File: src/rtl/almacen_lane_arbiter_pkg.sv
// Shared definitions for the single-lane arbiter: state codes, side IDs
// and default timing parameters.
`timescale 1ns/1ps
package almacen_lane_arbiter_pkg;

    localparam int ST_W = 2;

    // Lane state codes; these values are visible on the ST output.
    typedef enum logic [ST_W-1:0] {
        ST_IDLE   = 2'd0,
        ST_GRANT1 = 2'd1,
        ST_GRANT2 = 2'd2,
        ST_CLEAR  = 2'd3
    } state_t;

    // Entry sides. These double as the round-robin memory of who went last.
    typedef enum logic [1:0] {
        SIDE1 = 2'd1,
        SIDE2 = 2'd2
    } side_t;

    localparam int GREEN_MIN_DEF = 8;
    localparam int GREEN_MAX_DEF = 32;
    localparam int CLEAR_T_DEF   = 4;
    localparam int DB_LEN_DEF    = 3;
    localparam int CW_DEF        = 6;

    // Grant state that a tie resolves to, given the side served last.
    function automatic state_t tie_grant(input side_t last_side);
        return (last_side == SIDE1) ? ST_GRANT2 : ST_GRANT1;
    endfunction

endpackage

File: src/rtl/almacen_lane_arbiter_if.sv
// Sensor/light bundle between the lane arbiter and its surroundings.
// Request/grant semantics: Sx is a level request that stays high while a
// vehicle waits or passes; Vx high means side x may enter and is held for
// as long as the arbiter grants it; Rx is always the complement of Vx.
// At most one V is ever high. OCC high keeps the lane all-red.
`timescale 1ns/1ps
interface almacen_lane_arbiter_if;
    import almacen_lane_arbiter_pkg::*;

    logic            S1;
    logic            S2;
    logic            OCC;
    logic            V1;
    logic            R1;
    logic            V2;
    logic            R2;
    logic [ST_W-1:0] ST;

    modport master (
        output S1, S2, OCC,
        input  V1, R1, V2, R2, ST
    );

    modport slave (
        input  S1, S2, OCC,
        output V1, R1, V2, R2, ST
    );

endinterface

File: src/rtl/almacen_lane_arbiter_sensor_cond.sv
// Sensor conditioning: 2-flop synchronizer, optionally followed by a
// stability filter when SENSOR_DEBOUNCE_EN is defined.
`timescale 1ns/1ps
module almacen_lane_arbiter_sensor_cond
    import almacen_lane_arbiter_pkg::*;
#(
    parameter int DB_LEN = DB_LEN_DEF
) (
    input  logic clk,
    input  logic rst,
    input  logic din,
    output logic dout
);

`ifdef SENSOR_DEBOUNCE_EN
    localparam bit DB_ON = 1'b1;
`else
    localparam bit DB_ON = 1'b0;
`endif

    logic meta;
    logic sync;

    // Two-stage synchronizer for the asynchronous sensor line.
    always_ff @(posedge clk or posedge rst) begin
        if (rst) begin
            meta <= 1'b0;
            sync <= 1'b0;
        end else begin
            meta <= din;
            sync <= meta;
        end
    end

    generate
        if (DB_ON && DB_LEN > 0) begin : g_db
            localparam int DBW = (DB_LEN > 1) ? $clog2(DB_LEN) : 1;
            logic [DBW-1:0] cnt;
            logic           filt;

            // Accept a new level only after DB_LEN consecutive differing samples.
            always_ff @(posedge clk or posedge rst) begin
                if (rst) begin
                    cnt  <= '0;
                    filt <= 1'b0;
                end else if (sync == filt) begin
                    cnt <= '0;
                end else if (cnt == DBW'(DB_LEN - 1)) begin
                    cnt  <= '0;
                    filt <= sync;
                end else begin
                    cnt <= cnt + DBW'(1);
                end
            end

            assign dout = filt;
        end else begin : g_raw
            assign dout = sync;
        end
    endgenerate

endmodule

File: src/rtl/almacen_lane_arbiter.sv
// Single-lane arbiter: grants one entry side at a time with minimum and
// maximum green times, round-robin on ties, and an all-red clearance
// interval stretched by lane occupancy. Optional sensor debounce is
// enabled by defining SENSOR_DEBOUNCE_EN.
`timescale 1ns/1ps
module almacen_lane_arbiter
    import almacen_lane_arbiter_pkg::*;
#(
    parameter int GREEN_MIN = GREEN_MIN_DEF,
    parameter int GREEN_MAX = GREEN_MAX_DEF,
    parameter int CLEAR_T   = CLEAR_T_DEF,
    parameter int DB_LEN    = DB_LEN_DEF,
    parameter int CW        = CW_DEF
) (
    input  logic                  clk,
    input  logic                  rst,
    almacen_lane_arbiter_if.slave bus
);

    localparam logic [CW-1:0] T_GMIN = CW'(GREEN_MIN - 1);
    localparam logic [CW-1:0] T_GMAX = CW'(GREEN_MAX - 1);
    localparam logic [CW-1:0] T_CLR  = CW'(CLEAR_T - 1);

    logic s1q;
    logic s2q;
    logic occq;

    almacen_lane_arbiter_sensor_cond #(.DB_LEN(DB_LEN)) u_s1 (
        .clk (clk), .rst (rst), .din (bus.S1), .dout (s1q)
    );
    almacen_lane_arbiter_sensor_cond #(.DB_LEN(DB_LEN)) u_s2 (
        .clk (clk), .rst (rst), .din (bus.S2), .dout (s2q)
    );
    almacen_lane_arbiter_sensor_cond #(.DB_LEN(DB_LEN)) u_occ (
        .clk (clk), .rst (rst), .din (bus.OCC), .dout (occq)
    );

    state_t        state;
    state_t        state_nx;
    side_t         last;
    side_t         last_nx;
    logic [CW-1:0] timer;
    logic [CW-1:0] timer_nx;
    logic [CW-1:0] timer_inc;
    logic          leave1;
    logic          leave2;
    logic          v1_q;
    logic          r1_q;
    logic          v2_q;
    logic          r2_q;

    // The timer never wraps: it parks at GREEN_MAX-1, which also bounds CLEAR.
    assign timer_inc = (timer >= T_GMAX) ? timer : timer + CW'(1);

    // A green side yields once its minimum is served and it is either done or
    // contested; the GREEN_MAX term caps a contested green.
    assign leave1 = ((timer >= T_GMIN) && (!s1q || s2q)) || ((timer == T_GMAX) && s2q);
    assign leave2 = ((timer >= T_GMIN) && (!s2q || s1q)) || ((timer == T_GMAX) && s1q);

    // State, timer and round-robin memory registers.
    always_ff @(posedge clk or posedge rst) begin
        if (rst) begin
            state <= ST_IDLE;
            timer <= '0;
            last  <= SIDE2;
        end else begin
            state <= state_nx;
            timer <= timer_nx;
            last  <= last_nx;
        end
    end

    // Next-state, timer and last-served decisions.
    always_comb begin
        state_nx = state;
        timer_nx = timer;
        last_nx  = last;
        case (state)
            ST_IDLE: begin
                timer_nx = '0;
                if (s1q && s2q) begin
                    state_nx = tie_grant(last);
                end else if (s1q) begin
                    state_nx = ST_GRANT1;
                end else if (s2q) begin
                    state_nx = ST_GRANT2;
                end
            end
            ST_GRANT1: begin
                if (leave1) begin
                    state_nx = ST_CLEAR;
                    last_nx  = SIDE1;
                    timer_nx = '0;
                end else begin
                    timer_nx = timer_inc;
                end
            end
            ST_GRANT2: begin
                if (leave2) begin
                    state_nx = ST_CLEAR;
                    last_nx  = SIDE2;
                    timer_nx = '0;
                end else begin
                    timer_nx = timer_inc;
                end
            end
            ST_CLEAR: begin
                if ((timer >= T_CLR) && !occq) begin
                    state_nx = ST_IDLE;
                    timer_nx = '0;
                end else begin
                    timer_nx = timer_inc;
                end
            end
            default: begin
                state_nx = ST_IDLE;
                timer_nx = '0;
            end
        endcase
    end

    // Lights are registered from the next state so they change with ST.
    always_ff @(posedge clk or posedge rst) begin
        if (rst) begin
            v1_q <= 1'b0;
            r1_q <= 1'b1;
            v2_q <= 1'b0;
            r2_q <= 1'b1;
        end else begin
            v1_q <= (state_nx == ST_GRANT1);
            r1_q <= (state_nx != ST_GRANT1);
            v2_q <= (state_nx == ST_GRANT2);
            r2_q <= (state_nx != ST_GRANT2);
        end
    end

    assign bus.V1 = v1_q;
    assign bus.R1 = r1_q;
    assign bus.V2 = v2_q;
    assign bus.R2 = r2_q;
    assign bus.ST = state;

endmodule

File: src/flat_wrapper.sv
// flat-port wrapper written by rule: the top's interface ports become plain ports
module almacen_lane_arbiter_flat import almacen_lane_arbiter_pkg::*;
#(
    parameter int GREEN_MIN = GREEN_MIN_DEF,
    parameter int GREEN_MAX = GREEN_MAX_DEF,
    parameter int CLEAR_T   = CLEAR_T_DEF,
    parameter int DB_LEN    = DB_LEN_DEF,
    parameter int CW        = CW_DEF
)
  (clk, rst, bus_S1, bus_S2, bus_OCC, bus_V1, bus_R1, bus_V2, bus_R2, bus_ST);
  almacen_lane_arbiter_if bus_i ();
  input  logic clk;
  input  logic rst;
  input wire logic [$bits(bus_i.S1)-1:0] bus_S1;
  input wire logic [$bits(bus_i.S2)-1:0] bus_S2;
  input wire logic [$bits(bus_i.OCC)-1:0] bus_OCC;
  output wire logic [$bits(bus_i.V1)-1:0] bus_V1;
  output wire logic [$bits(bus_i.R1)-1:0] bus_R1;
  output wire logic [$bits(bus_i.V2)-1:0] bus_V2;
  output wire logic [$bits(bus_i.R2)-1:0] bus_R2;
  output wire logic [$bits(bus_i.ST)-1:0] bus_ST;
  assign bus_i.S1 = bus_S1;
  assign bus_i.S2 = bus_S2;
  assign bus_i.OCC = bus_OCC;
  assign bus_V1 = bus_i.V1;
  assign bus_R1 = bus_i.R1;
  assign bus_V2 = bus_i.V2;
  assign bus_R2 = bus_i.R2;
  assign bus_ST = bus_i.ST;
  almacen_lane_arbiter #(.GREEN_MIN(GREEN_MIN), .GREEN_MAX(GREEN_MAX), .CLEAR_T(CLEAR_T), .DB_LEN(DB_LEN), .CW(CW)) u_core (.clk(clk), .rst(rst), .bus(bus_i));
endmodule
File: config.mk
export PLATFORM = asap7
export DESIGN_NAME = almacen_lane_arbiter_flat
export DESIGN_NICKNAME = d
export VERILOG_FILES = /design/src/rtl/almacen_lane_arbiter_pkg.sv /design/src/rtl/almacen_lane_arbiter_if.sv /design/src/rtl/almacen_lane_arbiter_sensor_cond.sv /design/src/rtl/almacen_lane_arbiter.sv /design/src/flat_wrapper.sv
export SDC_FILE = /design/constraint.sdc
export NUM_CORES = 1
export LEC_CHECK = 0
export ABC_AREA = 1
export ABC_CLOCK_PERIOD_IN_PS = 220
export BUFFER_PORTS_ARGS = -buffer_cell BUFx2_ASAP7_75t_R
export CORE_UTILIZATION = 50
export CORNER = BC
export DETAILED_ROUTE_END_ITERATION = 8
export GPL_TIMING_DRIVEN = 0
export HOLD_SLACK_MARGIN = 6.0
export PLACE_DENSITY_LB_ADDON = 0.05
export SLEW_MARGIN = 20
export SYNTH_ARGS = -nofsm -noshare
export SYNTH_HDL_FRONTEND = slang
export SYNTH_HIERARCHICAL = 1
export SYNTH_MINIMUM_KEEP_SIZE = 0
export SYNTH_SLANG_ARGS = --single-unit
File: constraint.sdc
# times in ps, capacitances in fF
create_clock -name clk -period 220 [get_ports clk]
set_clock_uncertainty 20 [all_clocks]
set_input_delay 0 -clock clk [delete_from_list [all_inputs] [get_ports clk]]
set_output_delay 0 -clock clk [all_outputs]
set_load 10 [all_outputs]
# Word level (Yosys, flattened, before mapping)

Cells that the tools add are included.

Flip-flop bits (word level): 20
Latch bits: 0
Bits in writable memories: 0
Bits in read-only memories: 0
Memories kept: 0

Add/sub/neg operators: 1
Multiply operators: 0
Div/mod/pow operators: 0
Order comparisons: 3
Equality and inequality tests: 11
Shift operators: 0
Muxes and demuxes: 16
Bitwise operators: 0
Reduce and logical (&&, ||, !) cells: 16

Operator list:

| cell                | count |
|---|---|
| $mux 6              | 4 |
| $pmux 6 s4          | 1 |
| $mux 2              | 9 |
| $pmux 2 s4          | 1 |
| $add 6x1->6 const B | 1 |
| $eq 2x1->1 const B  | 3 |
| $eq 2x2->1 const B  | 3 |
| $eq 6x5->1 const B  | 1 |
| $ge 6x2->1 const B  | 1 |
| $ge 6x3->1 const B  | 1 |
| $ge 6x5->1 const B  | 1 |
| $logic_and 1x1->1   | 6 |
| $ne 2x1->1 const B  | 3 |
| $logic_or 1x1->1    | 4 |
| $pmux 2 s2          | 1 |
| $logic_not 1->1     | 3 |
| $reduce_and 3->1    | 1 |
| $logic_not 2->1     | 1 |
| $ne 2x2->1 const B  | 1 |
| $reduce_bool 2->1   | 1 |

# Logic depth before layout (Yosys ltp)

Gate-level depths: netlist of the first run.

Depth after elaboration: 7
Gate-level depth with buffers: 9

# By module

The synthesis of the first run kept the hierarchy.

By module, submodules not included:

| module                           | times used | cells an instance | area an instance (um2) | seq. area each (um2) |
|---|---|---|---|---|
| almacen_lane_arbiter             | 1          | 113               | 15.513                 | 5.307 |
| almacen_lane_arbiter_sensor_cond | 3          | 6                 | 1.021                  | 0.758 |

# Least setup slack after synthesis of the first run

No wires, ideal clock.

Path kind: reg-to-reg
Start: register u_core.timer[4]
End: register u_core.r2_q, in the netlist u_core/bus.R2
Setup time: 15.1 ps
Data arrival time: 142.3 ps
Path slack: 42.6 ps
Stages on the path, launching flop included: 6
Path buffers: 0
Path through: DFFASRHQNx1 NAND3x2 OAI21x1 NOR2x1 AOI21x1 NAND2x2

Cells in the longest elaborated chain, start to end: 6

Ends and longest elaborated chain:

| item                                            | line                                                   | source |
|---|---|---|
| start, declared                                 | almacen_lane_arbiter.sv:42                             | `logic [CW-1:0] timer;` |
| start signal, assigned                          | almacen_lane_arbiter.sv:68                             | `timer <= timer_nx;` |
| $ge 6x3->1 / $eq 6x5->1 (equally long branches) | almacen_lane_arbiter.sv:57, almacen_lane_arbiter.sv:58 |  |
| $logic_and 1x1->1 (on tied branches)            | almacen_lane_arbiter.sv:58, almacen_lane_arbiter.sv:57 |  |
| $logic_or 1x1->1 (on tied branches)             | almacen_lane_arbiter.sv:58, almacen_lane_arbiter.sv:57 |  |
| $mux 2 (on tied branches)                       | almacen_lane_arbiter.sv:99, almacen_lane_arbiter.sv:90 |  |
| $pmux 2 s4 (*)                                  | almacen_lane_arbiter.sv:78                             | `case (state)` |
| $ne 2x2->1 (*)                                  | almacen_lane_arbiter.sv:133                            | `r2_q <= (state_nx != ST_GRANT2);` |
| end signal, assigned                            | almacen_lane_arbiter.sv:133                            |  |
| end, declared                                   | almacen_lane_arbiter.sv:50                             | `logic r2_q;` |

Every way passes the cells marked *; elsewhere a longest branch is shown, timed or not.
A chain may end at the register's enable or synchronous reset.

# Worst setup path after layout of the first run

Same ends and word-level chain as after synthesis.

==> results of run 1 <==
==> registers in the layout, summed over array words and instances, names as in the netlist <==
name,count
u_core/bus.R1,1
u_core/bus.V1,1
u_core/bus.R2,1
u_core/u_occ/meta,1
u_core/u_s2/meta,1
u_core/u_s1/dout,1
u_core/last,2
u_core/u_s1/meta,1
u_core/bus.ST,2
u_core/timer,6
u_core/u_occ/dout,1
u_core/u_s2/dout,1
u_core/bus.V2,1
==> final timing paths <==
kind | start | end | slack (ps) | cells after the start
setup / recovery | u_core/timer[4] | u_core/bus.R2 | 29 | 5
max in group asynchronous | rst | u_core/bus.R1 | 104 | 7
setup reg to reg | u_core/timer[4] | u_core/bus.R2 | 29 | 5
hold reg to reg | u_core/u_s2/meta | u_core/u_s2/dout | 16 | 1
hold / removal | rst | u_core/u_occ/meta | 13 | 8
min in group clk | bus_S2 | u_core/u_s2/meta | 13 | 7
==> cell families after synthesis <==
family                 count (synthesis)  synth area share
other                                  4           0.00942
flip-flops                            20             0.408
buffers and inverters                 39             0.140
XOR/XNOR                               2            0.0173
AND/OR/NAND/NOR                       33             0.210
AO/OA/AOI/OAI                         33             0.216
==> worst max-delay path: stages, from the launching register on <==
cell and delay (ps):
DFFASRHQNx1 67, NAND3x2 29, OAI21x1 13, NOR2x1 18, AOI21x1 18, NAND2x2 12
==> power breakdown <==
| group | switching [W] | leakage [nW] | internal [W] |
|---|---|---|---|
| combinational | 0.000322 | 8.97 | 0.000163 |
| sequential | 0.0000295 | 2.29 | 0.000173 |
| clock | 0.0000455 | 0.179 | 0.0000212 |
==> what timing repair did <==
| item | in CTS | in global routing |
|---|---|---|
| setup buffers | 0 | 0 |
| hold endpoints to repair | 23 | 0 |
| hold buffers | 25 | 0 |
==> layer usage <==
metal  up-vias  share of wire
M1         476              -
M2         647           0.38
M6           0              0
M4           3          0.055
M5           0          0.011
M7           -              0
M3          33           0.55
==> final cells by class <==
class / instances / area (µm²)
fillers: 202 / 12.5
multi-input cells: 68 / 8.22
flip-flops and latches: 20 / 7.58
repair buffers: 35 / 2.55
inverters: 33 / 1.84
well taps: 44 / 1.28
tie cells: 20 / 0.875
plain buffers: 6 / 0.758
clock buffers: 3 / 0.219
clock inverters: 1 / 0.0729
==> cell usage in the layout (no fill, tap or decap), types with 2 or more instances in the layout <==
cell and instances:
NOR2x1 11, AND2x2 2, BUFx6f 3, INVx2 3, NOR2x2 4, INVx1 19, BUFx4f 2, NAND3x2 2
INVx3 11, BUFx2 38, TIEHIx1 20, DFFASRHQNx1 20, NAND2x1 8, AOI21x1 15, NAND2x2 5, OAI21x1 13
==> per-stage QoR <==
stage | std cells | cell area (µm²)
final | 230 | 23.4
after global routing | 230 | 23.4
after CTS | 230 | 23.4
after detailed placement | 201 | 21.3
after global placement | 201 | 21.3
after floorplan | 147 | 19.3
==> metrics.cfg, run 1 <==
[status]
status=complete, no violations

[sta]
period_share=0.866
setup_ws_ps=29.4
final-setup-viol-count=0
drv_slew=0
fmax_ghz=5.25
worst_pin_slew_ps=97.3
hold_ws_ps=13.4
hold_violations=0
maxSlewHeadroom=0.696
rsz0062_at_grt=false
min_period_ps=191
tns_ps=0

[placed_design]
io_buffers=10
place_ws_ps=35.2
dpl.hpwl_um=200
gp_congestion=0.479

[grt]
grt_first_pass_wirelength_um=483
grt_pass1_vias=1185
grt-busiest-layer=M3
m2_usage=0.115
m4_usage=0.0162
grt_util_all_layers=0.0562
grt_max_degree=15
overflow=0
m3_usage=0.126

[floorplanning]
core-area_um2=35.9
fp.dieH_um=8.10
die_w_um=8.10
ios=11
start_util=0.517
row_count=22
design.die.area_um2=65.5

[clock_tree]
cts_tree=done
clock_latency_ps=35
clock_path_buffers=2
clock_sinks=20
root_buffer=BUFx2
cts.repair.resized=0
path_clk_slew_ps=28
numCtsBuffers=3
htree_levels=1

[critical_path]
critPathLaunchType=register
end_kind=register
cp_max_fo=5
crit_arrival_ps=193
cp.required_ps=223
path_class=reg -> reg

[synthesis]
synth_cell_type_count=25
ys_ff_latch=20
ys.flop_type=DFFASRHQNx1
synth_top_cell_by_area=DFFASRHQNx1
syn_area_um2=18.6
synth_area_leaders=DFFASRHQNx1, AOI21x1, OAI21x1, NOR2x1, INVx1
synthCells=131
async_flop_share=1.00
synth_top_area_share=0.408
ys_top_cells_by_count=DFFASRHQNx1, INVx1, AOI21x1
synth.most_common_cell=DFFASRHQNx1
synth-seq-area-share=0.408
yosys_warnings=36
avgSynthCellArea_um2=0.142

[power_and_ir_drop]
p_leak_nw=11.4
vdd_drop_max_v=0.00854
p_per_area_nw_per_um2=32200
finalPower_w=0.000754

[job]
maxCapViolations=0

[detailed_routing]
wl_m3_um=149
firstDrtPassIters=2
wl_m2_um=104
wl_um=272
viasPerCell=5.04
drc=0
drtIter0Drc=38
wl_m4_um=15
antenna_left=0
vias=1159
wl_per_cell_um=1.18

[layout]
nets=192
final_util=0.651
diodes=0
area_growth_syn_to_layout_pct=26.0
drive_above_1_share=0.409

[hold_path]
holdCritPathClass=in -> async

Note: power is estimated with default switching activity, not from simulation.
==> inputs of run 2 (changes only) <==
CELL_PAD_IN_SITES_DETAIL_PLACEMENT = 0   (was default)
CELL_PAD_IN_SITES_GLOBAL_PLACEMENT = 1   (was default)
CTS_BUF_LIST = BUFx2_ASAP7_75t_R   (was default)
RECOVER_POWER = 50   (was default)
==> metrics.cfg, run 2 (synthesis gave the netlist of run 1 again) <==
[critical_path]
path_buf_inv=0  ; unchanged
cp_max_fo=5  ; unchanged
crit_path_top_delay_cell=DFFASRHQNx1
r2r_slack_ps=28  ; about the same
r2r_end=u_core/bus.R2
crit_chain=NAND3x2, OAI21x1, NOR2x1, AOI21x1, NAND2x2
crit_start=u_core/timer[4]
critPathLaunchType=register
crit_arrival_ps=195  ; about the same
path_class=reg -> reg
cp.required_ps=223  ; about the same
path_depth=5  ; unchanged
end_kind=register
max_stage_delay_ps=68  ; about the same
worstSetupEndpoint=u_core/bus.R2
reg2reg_from=u_core/timer[4]
reg2reg_depth=5  ; unchanged
crit_family=flip-flops

[layout]
stdcell_area_um2=23.3  ; -0.25%
mostFrequentLayoutCells=BUFx2, INVx1, DFFASRHQNx1, TIEHIx1, AOI21x1
area_growth_syn_to_layout_pct=25.7
seq_area_um2=7.58  ; unchanged
final.fill_count=192  ; -5.0%
largest_reg_flops=6  ; unchanged
top_register=u_core/timer
final_common_cell=BUFx2
nets=192  ; unchanged
drive_above_1_share=0.398  ; -0.0108
multi_input_area_um2=8.22  ; unchanged
diodes=0  ; unchanged

[power_and_ir_drop]
vdd_drop_max_v=0.00836  ; -2.1%
p_per_area_nw_per_um2=32200  ; -0.18%
p_leak_nw=11.4  ; -0.57%

[floorplanning]
design.die.area_um2=65.5  ; unchanged
core-area_um2=35.9  ; unchanged
row_count=22  ; unchanged
start_util=0.517  ; unchanged
ios=11  ; unchanged
fp.dieH_um=8.10  ; unchanged
die_w_um=8.10  ; unchanged

[clock_tree]
cts_tree=done
path_clk_slew_ps=28  ; about the same
clock_sinks=20  ; unchanged
htree_levels=1  ; unchanged
clock_path_buffers=2  ; unchanged
root_buffer=BUFx2
numCtsBuffers=3  ; unchanged
clock_latency_ps=36  ; about the same
postCtsSetupBuffers=0  ; unchanged

[detailed_routing]
wl_um=260  ; -4.4%
antenna_left=0  ; unchanged
firstDrtPassIters=4  ; +2
drc=0  ; unchanged
wl_per_cell_um=1.13  ; -4.4%
drtIter0Drc=8  ; -79%
viasPerCell=4.94  ; -1.9%
vias=1137  ; -1.9%

[sta]
rsz0062_at_grt=false
worst_pin_slew_ps=95.9  ; -1.44 ps
maxSlewHeadroom=0.700  ; +0.00449
tns_ps=0  ; unchanged
min_period_ps=192  ; +1.15 ps
final-setup-viol-count=0  ; unchanged
drv_slew=0  ; unchanged
period_share=0.871  ; +0.00523
fmax_ghz=5.22  ; -0.60%
hold_violations=0  ; unchanged

[grt]
grt_util_all_layers=0.0573  ; +0.00119
grt_first_pass_wirelength_um=485  ; +0.41%
grt_max_degree=15  ; unchanged
overflow=0  ; unchanged
grt_pass1_vias=1167  ; -1.5%

[placed_design]
dpl.hpwl_um=192  ; -4.1%
gp_congestion=0.489  ; +2.0%
io_buffers=10  ; unchanged
place_area_um2=21.3  ; unchanged

[hold_path]
min_from=bus_S1
holdCritPathClass=in -> reg

[status]
status=complete, no violations

[job]
maxCapViolations=0  ; unchanged

## run 2: cell count changes in the layout (fill, tap and decap cells not counted)
cell and change:
INVx3 -2, INVx1 +2
## run 2: worst min-delay path by stage
stage,endpoint,slack (ps),cells past startpoint
finish,u_core/u_s1/meta,13,7
global route,u_core/u_s2/dout,12,8
CTS,u_core/u_s2/meta,9,8
detailed placement,u_core/u_occ/meta,-19,1
global placement,u_core/u_s2/meta,-19,1
floorplan,u_core/u_occ/dout,-34,1
## run 2: routing by layer
layer | routed length, µm | GRT usage | up-vias
M7 | 0 | 0 | -
M4 | 19 | 0.0212 | 8
M3 | 135 | 0.122 | 41
M2 | 100 | 0.116 | 612
M5 | 5 | 0.0197 | 0
M6 | 0 | 0 | 0
M1 | - | - | 476
## run 2: report_power, final
part           switching [W]  internal, W  total [W]
sequential         0.0000293     0.000173   0.000203
combinational       0.000319     0.000163   0.000482
clock              0.0000452    0.0000212  0.0000664
## run 2: per-stage QoR
step,utilization,cells,total power (W),hold slack (ps),worst slack [ps]
3_5_place_dp,0.593,201,0.000683,-18.9,33.0
2_1_floorplan,-,147,0.000634,-34.3,42.6
6_report,0.650,230,0.000751,13.0,28.3
5_1_grt,0.650,230,0.000782,12.3,21.4
4_1_cts,0.651,230,0.000759,9.49,28.4
3_3_place_gp,0.593,201,0.000681,-18.9,32.7
## run 2: cell type report
class / instances / area share
clock inverter: 1 / 0.00312
clock buffer: 3 / 0.00937
sequential: 20 / 0.325
buffer: 6 / 0.0325
inverter: 33 / 0.0762
tap: 44 / 0.0550
timing repair buffer: 35 / 0.109
multi-input combinational: 68 / 0.352
tie: 20 / 0.0375
## run 2: worst reg2reg max path, stage by stage, from the launching register on
cell         delay (ps)
DFFASRHQNx1          68
NAND3x2              31
OAI21x1              14
NOR2x1               17
AOI21x1              18
NAND2x2              12
## run 2: repair_timing
action | CTS | global route
hold buffers | 25 | 0
hold endpoints to repair | 23 | 0
gates resized for setup | 0 | 0
==> inputs of run 3 (changes only) <==
PLACE_DENSITY = 0.91   (was default)
PLACE_DENSITY_LB_ADDON = default   (was 0.05)
==> metrics.cfg, run 3 (synthesis gave the netlist of run 1 again) <==
[floorplanning]
start_util=0.517  ; unchanged
core-area_um2=35.9  ; unchanged
ios=11  ; unchanged
design.die.area_um2=65.5  ; unchanged
fp.dieH_um=8.10  ; unchanged
row_count=22  ; unchanged
die_w_um=8.10  ; unchanged

[grt]
grt_pass1_vias=1166  ; -0.086%
grt_util_all_layers=0.0584  ; +0.00108
m4_usage=0.0144  ; -0.00687
grt_max_degree=15  ; unchanged
grt_first_pass_wirelength_um=487  ; +0.41%
grt-busiest-layer=M3
m3_usage=0.129  ; +0.00772
m2_usage=0.117  ; +0.000878
overflow=0  ; unchanged

[job]
maxCapViolations=0  ; unchanged

[layout]
stdcell_area_um2=23.3  ; about the same
final.fill_count=191  ; -0.52%
stdcell_count=230  ; unchanged
top_register=u_core/timer
largest_reg_flops=6  ; unchanged
diodes=0  ; unchanged
drive_above_1_share=0.398  ; unchanged
mostFrequentLayoutCells=BUFx2, INVx1, DFFASRHQNx1, TIEHIx1, AOI21x1
area_growth_syn_to_layout_pct=25.6  ; about the same
nets=192  ; unchanged
final_common_cell=BUFx2

[sta]
final-setup-viol-count=0  ; unchanged
hold_ws_ps=12.2  ; -0.831 ps
drv_slew=0  ; unchanged
worst_pin_slew_ps=96.6  ; +0.741 ps
tns_ps=0  ; unchanged
rsz0062_at_grt=false
fmax_ghz=5.29  ; +1.4%
min_period_ps=189  ; -2.69 ps
maxSlewHeadroom=0.698  ; -0.00232
setup_ws_ps=31.0  ; +2.69 ps
period_share=0.859  ; -0.0122
hold_violations=0  ; unchanged

[placed_design]
placedCellCount=201  ; unchanged
gp_congestion=0.458  ; -6.3%
dpl.hpwl_um=204  ; +6.1%
place_ws_ps=34.5  ; +1.44 ps
io_buffers=10  ; unchanged
place_area_um2=21.3  ; unchanged

[detailed_routing]
firstDrtPassIters=2  ; -2
vias=1112  ; -2.2%
drc=0  ; unchanged
viasPerCell=4.83  ; -2.2%
drtIter0Drc=11  ; +3
wl_per_cell_um=1.17  ; +3.5%
wl_um=269  ; +3.5%
antenna_left=0  ; unchanged

[clock_tree]
postCtsSetupBuffers=0  ; unchanged
htree_levels=1  ; unchanged
clock_latency_ps=35  ; about the same
clock_path_buffers=2  ; unchanged
cts.repair.resized=0  ; unchanged
path_clk_slew_ps=26  ; about the same
cts_tree=done
clock_sinks=20  ; unchanged
numCtsBuffers=3  ; unchanged
root_buffer=BUFx2

[power_and_ir_drop]
p_per_area_nw_per_um2=32300  ; +0.23%
vdd_drop_max_v=0.00734  ; -12%
p_leak_nw=11.4  ; -0.14%

[critical_path]
r2r_slack_ps=31  ; +3 ps
crit_arrival_ps=192  ; -3 ps
end_kind=register
path_class=reg -> reg
cp_max_fo=5  ; unchanged
cp.required_ps=223  ; about the same
critPathLaunchType=register

[hold_path]
holdCritPathClass=in -> async

[status]
status=complete, no violations

[run 3: timing repair]
action                                  4_1_cts  5_1_grt
endpoints found under the setup margin        0        0
hold buffers                                 25        0
hold endpoints to repair                     23        0
[run 3: through the flow]
| step | total power, W | utilization |
|---|---|---|
| 6_report | 0.000752 | 0.649 |
| 2_1_floorplan | 0.000634 | - |
| 3_5_place_dp | 0.000685 | 0.593 |
| 3_3_place_gp | 0.000679 | 0.593 |
| 4_1_cts | 0.000756 | 0.651 |
| 5_1_grt | 0.000782 | 0.649 |
[run 3: per-layer routing]
layer,part of all wire,routed length (µm)
M6,0,0
M3,0.55,149
M5,0.022,6
M4,0.037,10
M2,0.38,102
M7,0,0
[run 3: area by class of cell]
class	count	area [µm²]	share of cell area
Clock buffer	3	0.219	0.00938
Sequential cell	20	7.58	0.325
Inverter	33	1.78	0.0763
Buffer	6	0.758	0.0325
Multi-Input combinational cell	68	8.22	0.353
Timing Repair Buffer	35	2.55	0.109
Clock inverter	1	0.0583	0.00250
Tap cell	44	1.28	0.0550
Tie cell	20	0.875	0.0375
[run 3: path summary, 6_finish.rpt]
path | start | endpoint | depth (start not counted)
setup / recovery | u_core/timer[4] | u_core/bus.R2 | 5
hold / removal | rst | u_core/u_occ/meta | 8
setup reg to reg | u_core/timer[4] | u_core/bus.R2 | 5
hold reg to reg | u_core/u_occ/meta | u_core/u_occ/dout | 1
max in group asynchronous | rst | u_core/bus.R1 | 7
min in group clk | bus_S1 | u_core/u_s1/meta | 7
[run 3: worst max-delay path: stages (launching register included)]
cell	delay (ps)
DFFASRHQNx1	67
NAND3x2	28
OAI21x1	13
NOR2x1	17
AOI21x1	17
NAND2x2	12
[run 3: power breakdown]
group | leakage [nW] | switching, W | internal [W]
logic | 8.91 | 0.000321 | 0.000163
registers | 2.29 | 0.0000296 | 0.000173
clock network | 0.163 | 0.0000448 | 0.0000202
total | 11.4 | 0.000396 | 0.000357
